**src/rtl/pc_gen_pkg.sv**
```systemverilog
// Shared definitions for the fetch-PC generator: redirect opcodes, default vectors, offset helper.
package pc_gen_pkg;

  localparam int PC_OP_W = 3;

  localparam logic [PC_OP_W-1:0] PC_OP_SEQ  = 3'b000;
  localparam logic [PC_OP_W-1:0] PC_OP_B    = 3'b001;
  localparam logic [PC_OP_W-1:0] PC_OP_J    = 3'b010;
  localparam logic [PC_OP_W-1:0] PC_OP_CALL = 3'b011;
  localparam logic [PC_OP_W-1:0] PC_OP_R    = 3'b100;
  localparam logic [PC_OP_W-1:0] PC_OP_RET  = 3'b101;
  localparam logic [PC_OP_W-1:0] PC_OP_EXC  = 3'b110;
  localparam logic [PC_OP_W-1:0] PC_OP_RSV  = 3'b111;

  localparam logic [31:0] PC_RESET_VEC_DEF = 32'h0000_3000;
  localparam logic [31:0] PC_EXC_VEC_DEF   = 32'h0000_4180;

  // Word offset sign-extended to the widest supported PC; callers truncate to ADDR_W.
  function automatic logic [63:0] word_off_sext(input logic [15:0] imm);
    return {{46{imm[15]}}, imm, 2'b00};
  endfunction

endpackage

```
**src/rtl/pc_gen_if.sv**
```systemverilog
// Redirect-request / fetch-PC bus between the resolving stage (master) and pc_gen (slave).
interface pc_gen_if
  import pc_gen_pkg::*;
#(
  parameter int ADDR_W = 32
);
  logic               stall_i;
  logic [PC_OP_W-1:0] op_i;
  logic [ADDR_W-1:0]  br_pc_i;
  logic [15:0]        b_imm_i;
  logic [25:0]        j_imm_i;
  logic [ADDR_W-1:0]  rs_i;
  logic [ADDR_W-1:0]  pc_o;
  logic               flush_o;
  logic               pend_o;

  modport master (
    output stall_i, op_i, br_pc_i, b_imm_i, j_imm_i, rs_i,
    input  pc_o, flush_o, pend_o
  );

  modport slave (
    input  stall_i, op_i, br_pc_i, b_imm_i, j_imm_i, rs_i,
    output pc_o, flush_o, pend_o
  );
endinterface

```
**src/rtl/pc_gen_ras.sv**
```systemverilog
// Circular return-address stack: a push when full overwrites the oldest entry, a pop when empty is a no-op.
module pc_gen_ras #(
  parameter int W     = 32,
  parameter int DEPTH = 4
) (
  input  logic         clk,
  input  logic         reset,
  input  logic         push_i,
  input  logic         pop_i,
  input  logic [W-1:0] push_data_i,
  output logic [W-1:0] top_o,
  output logic         empty_o
);
  localparam int IDX_W = (DEPTH > 1) ? $clog2(DEPTH) : 1;
  localparam int CNT_W = $clog2(DEPTH + 1);

  logic [W-1:0]     mem_q [DEPTH];
  logic [IDX_W-1:0] ptr_q, ptr_d, wr_idx_s;
  logic [CNT_W-1:0] cnt_q, cnt_d;

  assign wr_idx_s = ptr_q + IDX_W'(1);
  assign top_o    = mem_q[ptr_q];
  assign empty_o  = (cnt_q == {CNT_W{1'b0}});

  always_comb begin
    ptr_d = ptr_q;
    cnt_d = cnt_q;
    if (push_i) begin
      ptr_d = wr_idx_s;
      if (cnt_q == CNT_W'(DEPTH)) begin
        cnt_d = cnt_q;
      end else begin
        cnt_d = cnt_q + CNT_W'(1);
      end
    end else if (pop_i && !empty_o) begin
      ptr_d = ptr_q - IDX_W'(1);
      cnt_d = cnt_q - CNT_W'(1);
    end else begin
      ptr_d = ptr_q;
      cnt_d = cnt_q;
    end
  end

  always_ff @(posedge clk or posedge reset) begin
    if (reset) begin
      ptr_q <= {IDX_W{1'b0}};
      cnt_q <= {CNT_W{1'b0}};
      for (int i = 0; i < DEPTH; i++) begin
        mem_q[i] <= {W{1'b0}};
      end
    end else begin
      ptr_q <= ptr_d;
      cnt_q <= cnt_d;
      if (push_i) begin
        mem_q[wr_idx_s] <= push_data_i;
      end
    end
  end

endmodule

```
**src/rtl/pc_gen.sv**
```systemverilog
// Fetch-PC generator with stall hold, pending-redirect latch, exception vector and flush pulse.
// Define PC_GEN_RAS_EN to add the return-address stack used by CALL / RET.
module pc_gen
  import pc_gen_pkg::*;
#(
  parameter int              ADDR_W    = 32,
  parameter logic [ADDR_W-1:0] RESET_VEC = ADDR_W'(PC_RESET_VEC_DEF),
  parameter logic [ADDR_W-1:0] EXC_VEC   = ADDR_W'(PC_EXC_VEC_DEF),
  parameter int              RAS_DEPTH = 4
) (
  input logic    clk,
  input logic    reset,
  pc_gen_if.slave bus
);
  logic [ADDR_W-1:0] pc_q, pc_d, ptgt_q, ptgt_d;
  logic              pend_q, pend_d, flush_q, flush_d;
  logic [ADDR_W-1:0] pc4_s, b_tgt_s, j_tgt_s, ret_tgt_s, tgt_s;
  logic              redir_s, is_exc_s;

  if ((RAS_DEPTH < 2) || ((RAS_DEPTH & (RAS_DEPTH - 1)) != 0)) begin : g_bad_ras_depth
    $error("pc_gen: RAS_DEPTH must be a power of 2, at least 2");
  end

  assign pc4_s    = bus.br_pc_i + ADDR_W'(4);
  assign b_tgt_s  = pc4_s + ADDR_W'(word_off_sext(bus.b_imm_i));
  assign is_exc_s = (bus.op_i == PC_OP_EXC);

  if (ADDR_W > 28) begin : g_j_region
    assign j_tgt_s = {pc4_s[ADDR_W-1:28], bus.j_imm_i, 2'b00};
  end else begin : g_j_flat
    assign j_tgt_s = {bus.j_imm_i, 2'b00};
  end

`ifdef PC_GEN_RAS_EN
  logic              op_taken_s, ras_push_s, ras_pop_s, ras_empty_s;
  logic [ADDR_W-1:0] ras_top_s;

  // While a latched redirect is being released the op is ignored, so the stack must not move either.
  assign op_taken_s = bus.stall_i | ~pend_q;
  assign ras_push_s = op_taken_s & (bus.op_i == PC_OP_CALL);
  assign ras_pop_s  = op_taken_s & (bus.op_i == PC_OP_RET);
  assign ret_tgt_s  = ras_empty_s ? bus.rs_i : ras_top_s;

  pc_gen_ras #(
    .W     (ADDR_W),
    .DEPTH (RAS_DEPTH)
  ) u_ras (
    .clk         (clk),
    .reset       (reset),
    .push_i      (ras_push_s),
    .pop_i       (ras_pop_s),
    .push_data_i (pc4_s),
    .top_o       (ras_top_s),
    .empty_o     (ras_empty_s)
  );
`else
  assign ret_tgt_s = bus.rs_i;
`endif

  always_comb begin
    tgt_s   = {ADDR_W{1'b0}};
    redir_s = 1'b0;
    case (bus.op_i)
      PC_OP_B: begin
        tgt_s   = b_tgt_s;
        redir_s = 1'b1;
      end
      PC_OP_J, PC_OP_CALL: begin
        tgt_s   = j_tgt_s;
        redir_s = 1'b1;
      end
      PC_OP_R: begin
        tgt_s   = bus.rs_i;
        redir_s = 1'b1;
      end
      PC_OP_RET: begin
        tgt_s   = ret_tgt_s;
        redir_s = 1'b1;
      end
      default: begin
        tgt_s   = {ADDR_W{1'b0}};
        redir_s = 1'b0;
      end
    endcase
  end

  always_comb begin
    pc_d    = pc_q;
    pend_d  = pend_q;
    ptgt_d  = ptgt_q;
    flush_d = 1'b0;
    if (is_exc_s) begin
      pc_d    = EXC_VEC;
      pend_d  = 1'b0;
      ptgt_d  = {ADDR_W{1'b0}};
      flush_d = 1'b1;
    end else if (bus.stall_i) begin
      if (redir_s) begin
        ptgt_d = tgt_s;
        pend_d = 1'b1;
      end else begin
        ptgt_d = ptgt_q;
        pend_d = pend_q;
      end
    end else if (pend_q) begin
      pc_d    = ptgt_q;
      pend_d  = 1'b0;
      flush_d = 1'b1;
    end else if (redir_s) begin
      pc_d    = tgt_s;
      flush_d = 1'b1;
    end else begin
      pc_d    = pc_q + ADDR_W'(4);
      flush_d = 1'b0;
    end
  end

  always_ff @(posedge clk or posedge reset) begin
    if (reset) begin
      pc_q    <= RESET_VEC;
      pend_q  <= 1'b0;
      ptgt_q  <= {ADDR_W{1'b0}};
      flush_q <= 1'b0;
    end else begin
      pc_q    <= pc_d;
      pend_q  <= pend_d;
      ptgt_q  <= ptgt_d;
      flush_q <= flush_d;
    end
  end

  assign bus.pc_o    = pc_q;
  assign bus.flush_o = flush_q;
  assign bus.pend_o  = pend_q;

endmodule

```
**src/flat_wrapper.sv**
```systemverilog
// flat-port wrapper written by rule: the top's interface ports become plain ports
module pc_gen_flat import pc_gen_pkg::*;
#(
  parameter int              ADDR_W    = 32,
  parameter logic [ADDR_W-1:0] RESET_VEC = ADDR_W'(PC_RESET_VEC_DEF),
  parameter logic [ADDR_W-1:0] EXC_VEC   = ADDR_W'(PC_EXC_VEC_DEF),
  parameter int              RAS_DEPTH = 4
)
  (clk, reset, bus_stall_i, bus_op_i, bus_br_pc_i, bus_b_imm_i, bus_j_imm_i, bus_rs_i, bus_pc_o, bus_flush_o, bus_pend_o);
  pc_gen_if #(.ADDR_W(ADDR_W)) bus_i ();
  input logic clk;
  input logic reset;
  input wire logic [$bits(bus_i.stall_i)-1:0] bus_stall_i;
  input wire logic [$bits(bus_i.op_i)-1:0] bus_op_i;
  input wire logic [$bits(bus_i.br_pc_i)-1:0] bus_br_pc_i;
  input wire logic [$bits(bus_i.b_imm_i)-1:0] bus_b_imm_i;
  input wire logic [$bits(bus_i.j_imm_i)-1:0] bus_j_imm_i;
  input wire logic [$bits(bus_i.rs_i)-1:0] bus_rs_i;
  output wire logic [$bits(bus_i.pc_o)-1:0] bus_pc_o;
  output wire logic [$bits(bus_i.flush_o)-1:0] bus_flush_o;
  output wire logic [$bits(bus_i.pend_o)-1:0] bus_pend_o;
  assign bus_i.stall_i = bus_stall_i;
  assign bus_i.op_i = bus_op_i;
  assign bus_i.br_pc_i = bus_br_pc_i;
  assign bus_i.b_imm_i = bus_b_imm_i;
  assign bus_i.j_imm_i = bus_j_imm_i;
  assign bus_i.rs_i = bus_rs_i;
  assign bus_pc_o = bus_i.pc_o;
  assign bus_flush_o = bus_i.flush_o;
  assign bus_pend_o = bus_i.pend_o;
  pc_gen #(.ADDR_W(ADDR_W), .RESET_VEC(RESET_VEC), .EXC_VEC(EXC_VEC), .RAS_DEPTH(RAS_DEPTH)) u_core (.clk(clk), .reset(reset), .bus(bus_i));
endmodule
```
**config.mk**
```make
export PLATFORM = asap7
export DESIGN_NAME = pc_gen_flat
export DESIGN_NICKNAME = d
export VERILOG_FILES = /design/src/rtl/pc_gen_pkg.sv /design/src/rtl/pc_gen_if.sv /design/src/rtl/pc_gen_ras.sv /design/src/rtl/pc_gen.sv /design/src/flat_wrapper.sv
export SDC_FILE = /design/constraint.sdc
export NUM_CORES = 1
export LEC_CHECK = 0
export BUFFER_PORTS_ARGS = -buffer_cell BUFx2_ASAP7_75t_R
export CAP_MARGIN = 0
export CORE_ASPECT_RATIO = 1.1
export CORE_MARGIN = 1.2
export CORE_UTILIZATION = 40
export CORNER = TC
export CTS_CLUSTER_SIZE = 20
export DETAILED_ROUTE_END_ITERATION = 8
export GPL_ROUTABILITY_DRIVEN = 1
export GPL_TIMING_DRIVEN = 0
export PLACE_DENSITY_LB_ADDON = 0.25
export RECOVER_POWER = 100
export REMOVE_ABC_BUFFERS = 1
export SYNTH_ARGS = -nofsm -noshare
export SYNTH_HDL_FRONTEND = slang
export SYNTH_SLANG_ARGS = --single-unit
```
**constraint.sdc**
```tcl
# times in ps, capacitances in fF
create_clock -name clk -period 560 [get_ports clk]
set_input_delay 56 -clock clk [delete_from_list [all_inputs] [get_ports clk]]
set_output_delay 56 -clock clk [all_outputs]
set_load 2 [all_outputs]
```
==> results.json, run 1 <==
{
  "io_buffers": 145,
  "cpPeakStageDelay_ps": 74,
  "synth_largest_area_cell": "DFFASRHQNx1",
  "grt-ovfl-total": 0,
  "vdd_drop_max_mv": 1.707,
  "setup_tns_ps": 0,
  "crit_chain": "OR5x1 -> OR4x2 -> OR4x1 -> OR5x1 -> OR3x1 -> OR3x1 -> OR3x1 -> OR2x2 -> NOR2x1 -> XNOR2x2 -> AO221x1 -> OA21x2",
  "die_area_um2": 364.4,
  "async_flop_share": 1.000,
  "path_depth": 12,
  "synthDominantCellAreaShare": 0.2246,
  "cts-buffers-inserted": 9,
  "intPower_uw": 341.4,
  "swShare": 0.3634,
  "drtAntennaViolNets": 0,
  "die_width_um": 18.31,
  "comb_power_share": 0.470,
  "hold-path-endpoint": "u_core.ptgt_q[4]",
  "vias": 9192,
  "avgSynthCellArea_um2": 0.1246,
  "min_path_cells": 3,
  "path_class": "reg -> reg",
  "final-max-slew-violation-count": 0,
  "worst-path-buf-inv": 0,
  "synthDistinctLibCells": 41,
  "drc": 0,
  "first_iter_violations": 192,
  "r2r-end": "u_core.bus.pc_o[31]",
  "finalSetupViolations": 0,
  "hold_ws_ps": 15.79,
  "dpl.hpwl_um": 2058,
  "crit_fanout": 5,
  "m2_length_um": 1096,
  "drive_gt1_frac": 0.4347,
  "worstRegToRegCells": 12,
  "num_antenna_cells": 0,
  "cts_sinks": 66,
  "worstHoldStart": "bus_rs_i[4]",
  "grt_pass1_vias": 8250,
  "layout.cells.most_common": "BUFx2",
  "seq_area_frac_synth": 0.2246,
  "cp_common_cell": "OR3x1",
  "dr.pass1.iters": 4,
  "final_nets": 1187,
  "mostFrequentLayoutCells": "152 x BUFx2, 84 x NAND2x1, 75 x AO21x1",
  "tightest_slew_ps": 295.4,
  "p_sw_uw": 194.9,
  "crit_family": "simple AND/OR/NAND/NOR gates",
  "coreArea_um2": 273.4,
  "slew_headroom": 0.07673,
  "syn_area_um2": 111.4,
  "track_usage": 0.08629,
  "syn_to_final_growth_pct": 14.78,
  "gp_congestion": 0.5375,
  "clkPwrFrac": 0.217,
  "place_ws_ps": -97.65,
  "synthFlopType": "DFFASRHQNx1",
  "viasPerCell": 7.616,
  "drt_wl_total_um": 2695,
  "cts.clk_slew.worst_paths_ps": 25,
  "routedWlPerCell_um": 2.233,
  "required_ps": 618,
  "num_rows": 64,
  "routed-wl-m3_um": 1320,
  "leakage_uw": 0.08911,
  "crit_start": "u_core.bus.pc_o[3]",
  "status": "complete, no violations",
  "start_util": 0.4074,
  "power_density_mw_per_mm2": 4196,
  "seq_power_share": 0.313,
  "synth_area_leaders": "DFFASRHQNx1 22%, XNOR2x2 10%, NAND2x1 6.6%",
  "fill_cells": 1510,
  "io_pins": 146,
  "die_h_um": 19.90,
  "worst_hold_path_type": "in -> reg",
  "layout_worst_path_cycle_share": 0.9842,
  "critPathArrivalTime_ps": 609,
  "htreeDepth": 3,
  "clockBufferDepth": 2,
  "finalHoldViolCount": 0,
  "dr_wl_m4_um": 169,
  "clock_latency_ps": 64,
  "clockRootBuffer": "BUFx4",
  "ys_ff_latch": 66,
  "worst_setup_path_end_kind": "register",
  "cts_tree": "built",
  "grt_first_pass_wirelength_um": 4137,
  "yosysWarnings": 1,
  "rsz0062_at_grt": "yes",
  "slowest_stage": "DFFASRHQNx1",
  "start_kind": "register",
  "setup_slack_ps": 8.837,
  "reg2reg_from": "u_core.bus.pc_o[3]",
  "clock.fmax_mhz": 1814,
  "skew_ps": 5.262,
  "syn_inst": 894,
  "reg2reg_setup_slack_ps": 9,
  "post-route-min-period_ps": 551.2,
  "maxCapViolations": 0,
  "grt_max_degree": 61
}
[tightest hold or removal path, delay by kind of cell]
| kind | cells | cell delay (ps) |
|---|---|---|
| AO/OA/AOI/OAI | 2 | 23 |
| buffers and inverters | 1 | 16 |
[registers in the layout, summed over array words and instances (netlist names)]
register	flops
u_core.bus.pc_o	32
u_core.ptgt_q	32
u_core.bus.pend_o	1
u_core.bus.flush_o	1
[stage by stage]
step	total power [uW]	cells	area, um2	utilization
after detailed placement	422.9	1174	125.0	0.4572
final	536.4	1207	127.9	0.4676
after CTS	537.9	1192	127.3	0.4655
after floorplan	360.4	898	109.8	-
after global routing	556.2	1207	127.9	0.4676
after global placement	420.6	1171	124.1	0.4538
[synthesized netlist by cell type, types with 18 or more instances]
master	number
OA21x2	67
NOR2x1	20
NAND2x1	84
INVx1	72
OR3x1	44
AND3x1	49
AO222x2	25
XNOR2x2	70
XOR2x2	24
AND4x1	20
AND2x2	39
AO21x1	75
DFFASRHQNx1	66
OA211x2	18
BUFx2	60
[cells by family (layout without fill, tap and decap cells)]
logic type,count (synthesis),in the layout,share of synthesized area
adder cells (fa/ha/maj),6,6,0.007723
other,1,66,0.0003927
XOR/XNOR,95,95,0.1369
AO/OA/AOI/OAI,286,286,0.3063
flip-flops,66,66,0.2246
buffers and inverters,133,253,0.06832
AND/OR/NAND/NOR,307,307,0.2558
[worst max path at each step]
stage / slack [ps] / endpoint
final: 9 / u_core.bus.pc_o[31]
after global routing: -6 / u_core.bus.pc_o[31]
after CTS: -11 / u_core.bus.pc_o[31]
after detailed placement: -98 / u_core.bus.pc_o[24]
after global placement: -95 / u_core.bus.pc_o[24]
after floorplan: -2 / u_core.ptgt_q[31]
[cell type report]
class | count | area [um2] | share of cell area
clock inverter | 2 | 0.1604 | 0.001254
clock buffer | 14 | 1.881 | 0.01471
timing repair buffer | 165 | 12.22 | 0.09556
inverter | 72 | 3.178 | 0.02486
tap | 128 | 3.732 | 0.02919
sequential | 66 | 25.02 | 0.1957
multi-input combinational | 694 | 78.78 | 0.6161
tie | 66 | 2.887 | 0.02258
[power groups by stage]
stage | sequential (uW) | combinational, uW | clock (uW)
detailed placement | 172 | 251 | 0
finish | 168 | 252 | 116
CTS | 168 | 253 | 117
global placement | 172 | 249 | 0
global route | 170 | 265 | 121
floorplan | 169 | 191 | 0
[timing repair]
| action | CTS | global route |
|---|---|---|
| endpoints found under the setup margin | 11 | 5 |
| cloned | 0 | 0 |
| resized for setup | 3 | 2 |
| setup buffers | 2 | 15 |
| hold buffers | 0 | 0 |
| pin swaps | 3 | 10 |
[layer usage]
| metal | vias to the layer above | track usage | part of all wire |
|---|---|---|---|
| M1 | 3529 | - | - |
| M2 | 5089 | 0.2004 | 0.41 |
| M3 | 474 | 0.1796 | 0.49 |
| M4 | 100 | 0.01474 | 0.063 |
| M5 | 0 | 0.02159 | 0.040 |
| M6 | 0 | 0 | 0 |
| M7 | - | 0 | 0 |
No activity file was read; power rests on OpenSTA's default activity.
==> inputs of run 2 (changes only) <==
--- a/config.mk
+++ b/config.mk
@@ -8,7 +8,6 @@
 export BUFFER_PORTS_ARGS = -buffer_cell BUFx2_ASAP7_75t_R
 export CAP_MARGIN = 0
 export CORE_ASPECT_RATIO = 1.1
-export CORE_MARGIN = 1.2
 export CORE_UTILIZATION = 40
 export CORNER = TC
 export CTS_CLUSTER_SIZE = 20
==> run 2 against run 1 <==
Hold slack gained 0.96 ps. Final area shrank 0.66%. Via count shrank 0.58%. Die area shrank 4.2%. Largest power group unchanged. Highest routed layer unchanged.
==> results.json, run 2 (same netlist as run 1, synthesis figures left out) <==
{
  "grt-ovfl-total": 0,
  "clock_latency_ps": 64,
  "globalRoutem4Util": 0.01542,
  "dr.pass1.iters": 4,
  "layout.cells.most_common": "BUFx2",
  "die_width_um": 17.91,
  "vdd_drop_max_mv": 1.647,
  "clockBufferDepth": 2,
  "syn_to_final_growth_pct": 14.02,
  "cp_common_cell": "OR3x1",
  "drt_wl_total_um": 2664,
  "clock.fmax_mhz": 1789,
  "slowest_stage": "DFFASRHQNx1",
  "mostFrequentLayoutCells": "152 x BUFx2, 84 x NAND2x1, 75 x AO21x1",
  "path_class": "reg -> reg",
  "cts-buffers-inserted": 9,
  "design_area_um2": 127.0,
  "leakage_uw": 0.08727,
  "layout_worst_path_cycle_share": 0.9979,
  "cpPeakStageDelay_ps": 70,
  "die_area_um2": 349.3,
  "num_antenna_cells": 0,
  "die_h_um": 19.50,
  "finalSetupViolations": 0,
  "start_kind": "register",
  "status": "complete, no violations",
  "viasPerCell": 7.616,
  "maxCapViolations": 0,
  "postPlaceCellArea_um2": 125.1,
  "cts.clk_slew.worst_paths_ps": 22,
  "drive_gt1_frac": 0.4291,
  "hold_ws_ps": 16.75,
  "drc": 0,
  "routedWlPerCell_um": 2.220,
  "worst_hold_path_type": "in -> reg",
  "post-route-min-period_ps": 558.8,
  "slew_headroom": 0.1192,
  "gr-max-usage-layer": "M2",
  "final_cells": 1200,
  "gp_congestion": 0.5422,
  "grt_first_pass_wirelength_um": 4143,
  "final_nets": 1181,
  "setup_slack_ps": 1.179,
  "final_util": 0.4630,
  "track_usage": 0.09032,
  "grt_use_m3": 0.1846,
  "rsz0062_at_grt": "yes",
  "cts_sinks": 66,
  "finalHoldViolCount": 0,
  "power_density_mw_per_mm2": 4131,
  "critPathArrivalTime_ps": 616,
  "crit_fanout": 7,
  "tightest_slew_ps": 281.9,
  "grt_pass1_vias": 8393,
  "grt_max_degree": 61,
  "worst_setup_path_end_kind": "register",
  "htreeDepth": 3,
  "final-max-slew-violation-count": 0,
  "start_util": 0.4060,
  "io_pins": 146,
  "vias": 9139,
  "cts_tree": "built",
  "io_buffers": 145,
  "place_ws_ps": -92.23,
  "num_rows": 64,
  "dpl.cell_count": 1174,
  "skew_ps": 4.919,
  "dpl.hpwl_um": 2020,
  "grt_util_m2": 0.2119,
  "required_ps": 617,
  "drtAntennaViolNets": 0,
  "first_iter_violations": 232,
  "crit_chain": "OR5x1 -> OR4x2 -> OR4x1 -> OR5x1 -> OR3x1 -> OR3x1 -> OR3x1 -> OR2x2 -> NOR2x1 -> XNOR2x2 -> AO221x1 -> OA21x2",
  "coreArea_um2": 274.3,
  "clockRootBuffer": "BUFx4"
}
## run 2: cell count changes in the layout (fill, tap and decap cells not counted), sizes merged
cell  before  now
BUF      179  173
INV       74   73
## run 2: layout make-up
cell class / instances / area (um2)
clock buffers: 14 / 1.648
repair buffers: 159 / 11.72
inverters: 72 / 3.164
flip-flops and latches: 66 / 25.02
well taps: 128 / 3.732
tie cells: 66 / 2.887
multi-input cells: 694 / 78.76
fillers: 1505 / 147.3
clock inverters: 1 / 0.07290
## run 2: power by group
group / leakage (uW) / switching [uW] / internal [uW]
Clock: 0.00214 / 50.0 / 53.8
Combinational: 0.0737 / 120 / 133
Sequential: 0.0115 / 23.5 / 145
Total: 0.0873 / 193 / 331
## run 2: path summary, 6_finish.rpt
kind	start	end	slack [ps]	depth (start not counted)
max	u_core.bus.pc_o[4]	u_core.bus.pc_o[31]	1	12
min	bus_rs_i[4]	u_core.ptgt_q[4]	17	3
max reg2reg	u_core.bus.pc_o[4]	u_core.bus.pc_o[31]	1	12
min reg2reg	u_core.ptgt_q[0]	u_core.ptgt_q[0]	57	1
max in group asynchronous	reset	u_core.bus.pc_o[13]	376	3
min in group asynchronous	reset	u_core.bus.flush_o	28	2
## run 2: worst max-delay path, delay by kind of cell (launching register included)
family / cells / cell delay (ps)
flops: 1 / 70
compound gates: 2 / 53
simple gates: 9 / 391
xor+xnor: 1 / 35
## run 2: what timing repair did
item                                    4_1_cts  5_1_grt
pin swaps                                     7        4
endpoints found under the setup margin       10        3
gates resized for setup                       3        1
hold buffers                                  0        0
gates cloned                                  0        0
setup buffers                                 4        7
## run 2: per-stage QoR
| step | setup TNS [ps] | power, uW |
|---|---|---|
| 2_1_floorplan | -5.357 | 360.4 |
| 3_3_place_gp | -1616 | 420.7 |
| 3_5_place_dp | -1612 | 423.2 |
| 4_1_cts | 0 | 526.1 |
| 5_1_grt | -8.347 | 544.0 |
| 6_report | 0 | 524.7 |
## run 2: metal layers
layer	wire length, um	vias up
M2	1022	4989
M3	1307	533
M6	0	0
M5	109	0
M1	-	3516
M7	0	-
M4	225	101
==> inputs of run 3 (changes only) <==
--- a/config.mk
+++ b/config.mk
@@ -8,7 +8,7 @@
 export BUFFER_PORTS_ARGS = -buffer_cell BUFx2_ASAP7_75t_R
 export CAP_MARGIN = 0
 export CORE_ASPECT_RATIO = 1.1
-export CORE_UTILIZATION = 40
+export CORE_UTILIZATION = 53
 export CORNER = TC
 export CTS_CLUSTER_SIZE = 20
 export DETAILED_ROUTE_END_ITERATION = 8
==> run 3 against run 2 <==
Clock power rose by 12%. Total power rose by 2.2%. Sequential share of layout area barely moved. Wire length fell by 6.6%. First-iteration DRC count rose by 19%. Largest power group unchanged. Highest routed layer unchanged.
==> results.json, run 3 (same netlist as run 1, synthesis figures left out) <==
{
  "clock.fmax_mhz": 1803,
  "worstRegToRegCells": 12,
  "worst_hold_path_type": "in -> reg",
  "crit_chain": "OR5x1 -> OR4x2 -> OR4x1 -> OR5x1 -> OR3x1 -> OR3x1 -> OR3x1 -> OR2x2 -> NOR2x1 -> XNOR2x2 -> AO221x1 -> OA21x2",
  "cts-buffers-inserted": 9,
  "routedWlPerCell_um": 2.091,
  "grt_pass1_vias": 8403,
  "cts_sinks": 66,
  "comb_power_share": 0.470,
  "crit_fanout": 5,
  "postPlaceCellArea_um2": 124.5,
  "drt_wl_total_um": 2488,
  "leakage_uw": 0.08867,
  "crit_start": "u_core.bus.pc_o[3]",
  "dr.pass1.iters": 4,
  "tightest_slew_ps": 306.9,
  "clock_latency_ps": 64,
  "required_ps": 619,
  "routed-wl-m3_um": 1242,
  "vdd_drop_max_mv": 1.314,
  "worstHoldStart": "bus_rs_i[4]",
  "num_rows": 56,
  "seq_power_share": 0.313,
  "clockRootBuffer": "BUFx4",
  "layout.cells.most_common": "BUFx2",
  "layout_worst_path_cycle_share": 0.9906,
  "min_path_cells": 3,
  "maxCapViolations": 0,
  "track_usage": 0.1096,
  "vias": 9229,
  "start_util": 0.5350,
  "slew_headroom": 0.04104,
  "io_pins": 146,
  "dr_wl_m4_um": 258,
  "p_sw_uw": 194.4,
  "reg2reg_from": "u_core.bus.pc_o[3]",
  "slowest_stage": "DFFASRHQNx1",
  "drtAntennaViolNets": 0,
  "power_density_mw_per_mm2": 4213,
  "die_area_um2": 272.2,
  "viasPerCell": 7.755,
  "setup_tns_ps": 0,
  "postCtsHoldBufs": 0,
  "first_iter_violations": 277,
  "cp_common_cell": "OR3x1",
  "cts.clk_slew.worst_paths_ps": 24,
  "setup_slack_ps": 5.269,
  "cts_tree": "built",
  "rsz0062_at_grt": "yes",
  "intPower_uw": 341.6,
  "syn_to_final_growth_pct": 14.23,
  "mostFrequentLayoutCells": "153 x BUFx2, 84 x NAND2x1, 75 x AO21x1",
  "worst_setup_path_end_kind": "register",
  "num_antenna_cells": 0,
  "drive_gt1_frac": 0.4314,
  "finalHoldViolCount": 0,
  "grt-ovfl-total": 0,
  "finalSetupViolations": 0,
  "critPathArrivalTime_ps": 614,
  "io_buffers": 145,
  "skew_ps": 4.692,
  "cpPeakStageDelay_ps": 74,
  "final-max-slew-violation-count": 0,
  "dpl.hpwl_um": 1894,
  "grt_max_degree": 61,
  "m2_length_um": 891,
  "clockBufferDepth": 2,
  "clkPwrFrac": 0.217,
  "die_width_um": 15.82,
  "status": "complete, no violations",
  "final_nets": 1186,
  "place_ws_ps": -87.53,
  "grt_first_pass_wirelength_um": 3975,
  "coreArea_um2": 208.2,
  "start_kind": "register",
  "gp_congestion": 0.5752,
  "swShare": 0.3627,
  "drc": 0,
  "post-route-min-period_ps": 554.7,
  "die_h_um": 17.20,
  "design_area_um2": 127.2,
  "path_class": "reg -> reg",
  "fill_cells": 1224,
  "htreeDepth": 3
}
-- run 3: final cells by class --
class	count	area, um2	share of cell area
clock buffer	14	1.881	0.01478
clock inverter	2	0.1604	0.001260
inverter	72	3.149	0.02475
multi-input combinational	694	78.76	0.6190
sequential	66	25.02	0.1966
tap	112	3.266	0.02567
tie	66	2.887	0.02269
timing repair buffer	164	12.12	0.09522
-- run 3: metal layers --
layer  vias up  share of wire  track usage
M7           -              0            0
M6           0              0            0
M1        3529              -            -
M5           0          0.038      0.03243
M3         620           0.50       0.2217
M4         103           0.10      0.01950
M2        4977           0.36       0.2606
-- run 3: stage by stage --
step	hold WS [ps]	power, uW	std cells	util
floorplan	53.96	360.4	898	-
global placement	55.30	417.9	1155	0.5937
detailed placement	55.82	420.8	1158	0.5982
CTS	13.16	536.4	1179	0.6103
global route	11.29	553.8	1190	0.6111
finish	13.84	536.1	1190	0.6111
-- run 3: timing repair --
item,in CTS,in global routing
resized for setup,3,0
setup buffers,5,11
pin swaps,5,10
endpoints found under the hold margin,0,0
endpoints found under the setup margin,7,3
-- run 3: power groups by stage --
stage | clock network, uW | logic, uW | registers, uW
floorplan | 0 | 191 | 169
global placement | 0 | 246 | 172
detailed placement | 0 | 249 | 172
CTS | 117 | 252 | 168
global route | 121 | 263 | 170
finish | 116 | 252 | 168
-- run 3: critical path: cells and delay by family, from the launching register on --
kind / cells / cell delay [ps]
xor gates and xnor gates: 1 / 35
DFF: 1 / 74
and+or+nand+nor: 9 / 384
AOI/OAI and AO/OA: 2 / 53
-- run 3: final timing paths --
kind,end,slack (ps)
setup reg to reg,u_core.bus.pc_o[31],5
hold / removal,u_core.ptgt_q[4],14
setup / recovery,u_core.bus.pc_o[31],5
hold reg to reg,u_core.ptgt_q[0],56
max in group asynchronous,u_core.bus.pc_o[12],365
min in group asynchronous,u_core.ptgt_q[0],36
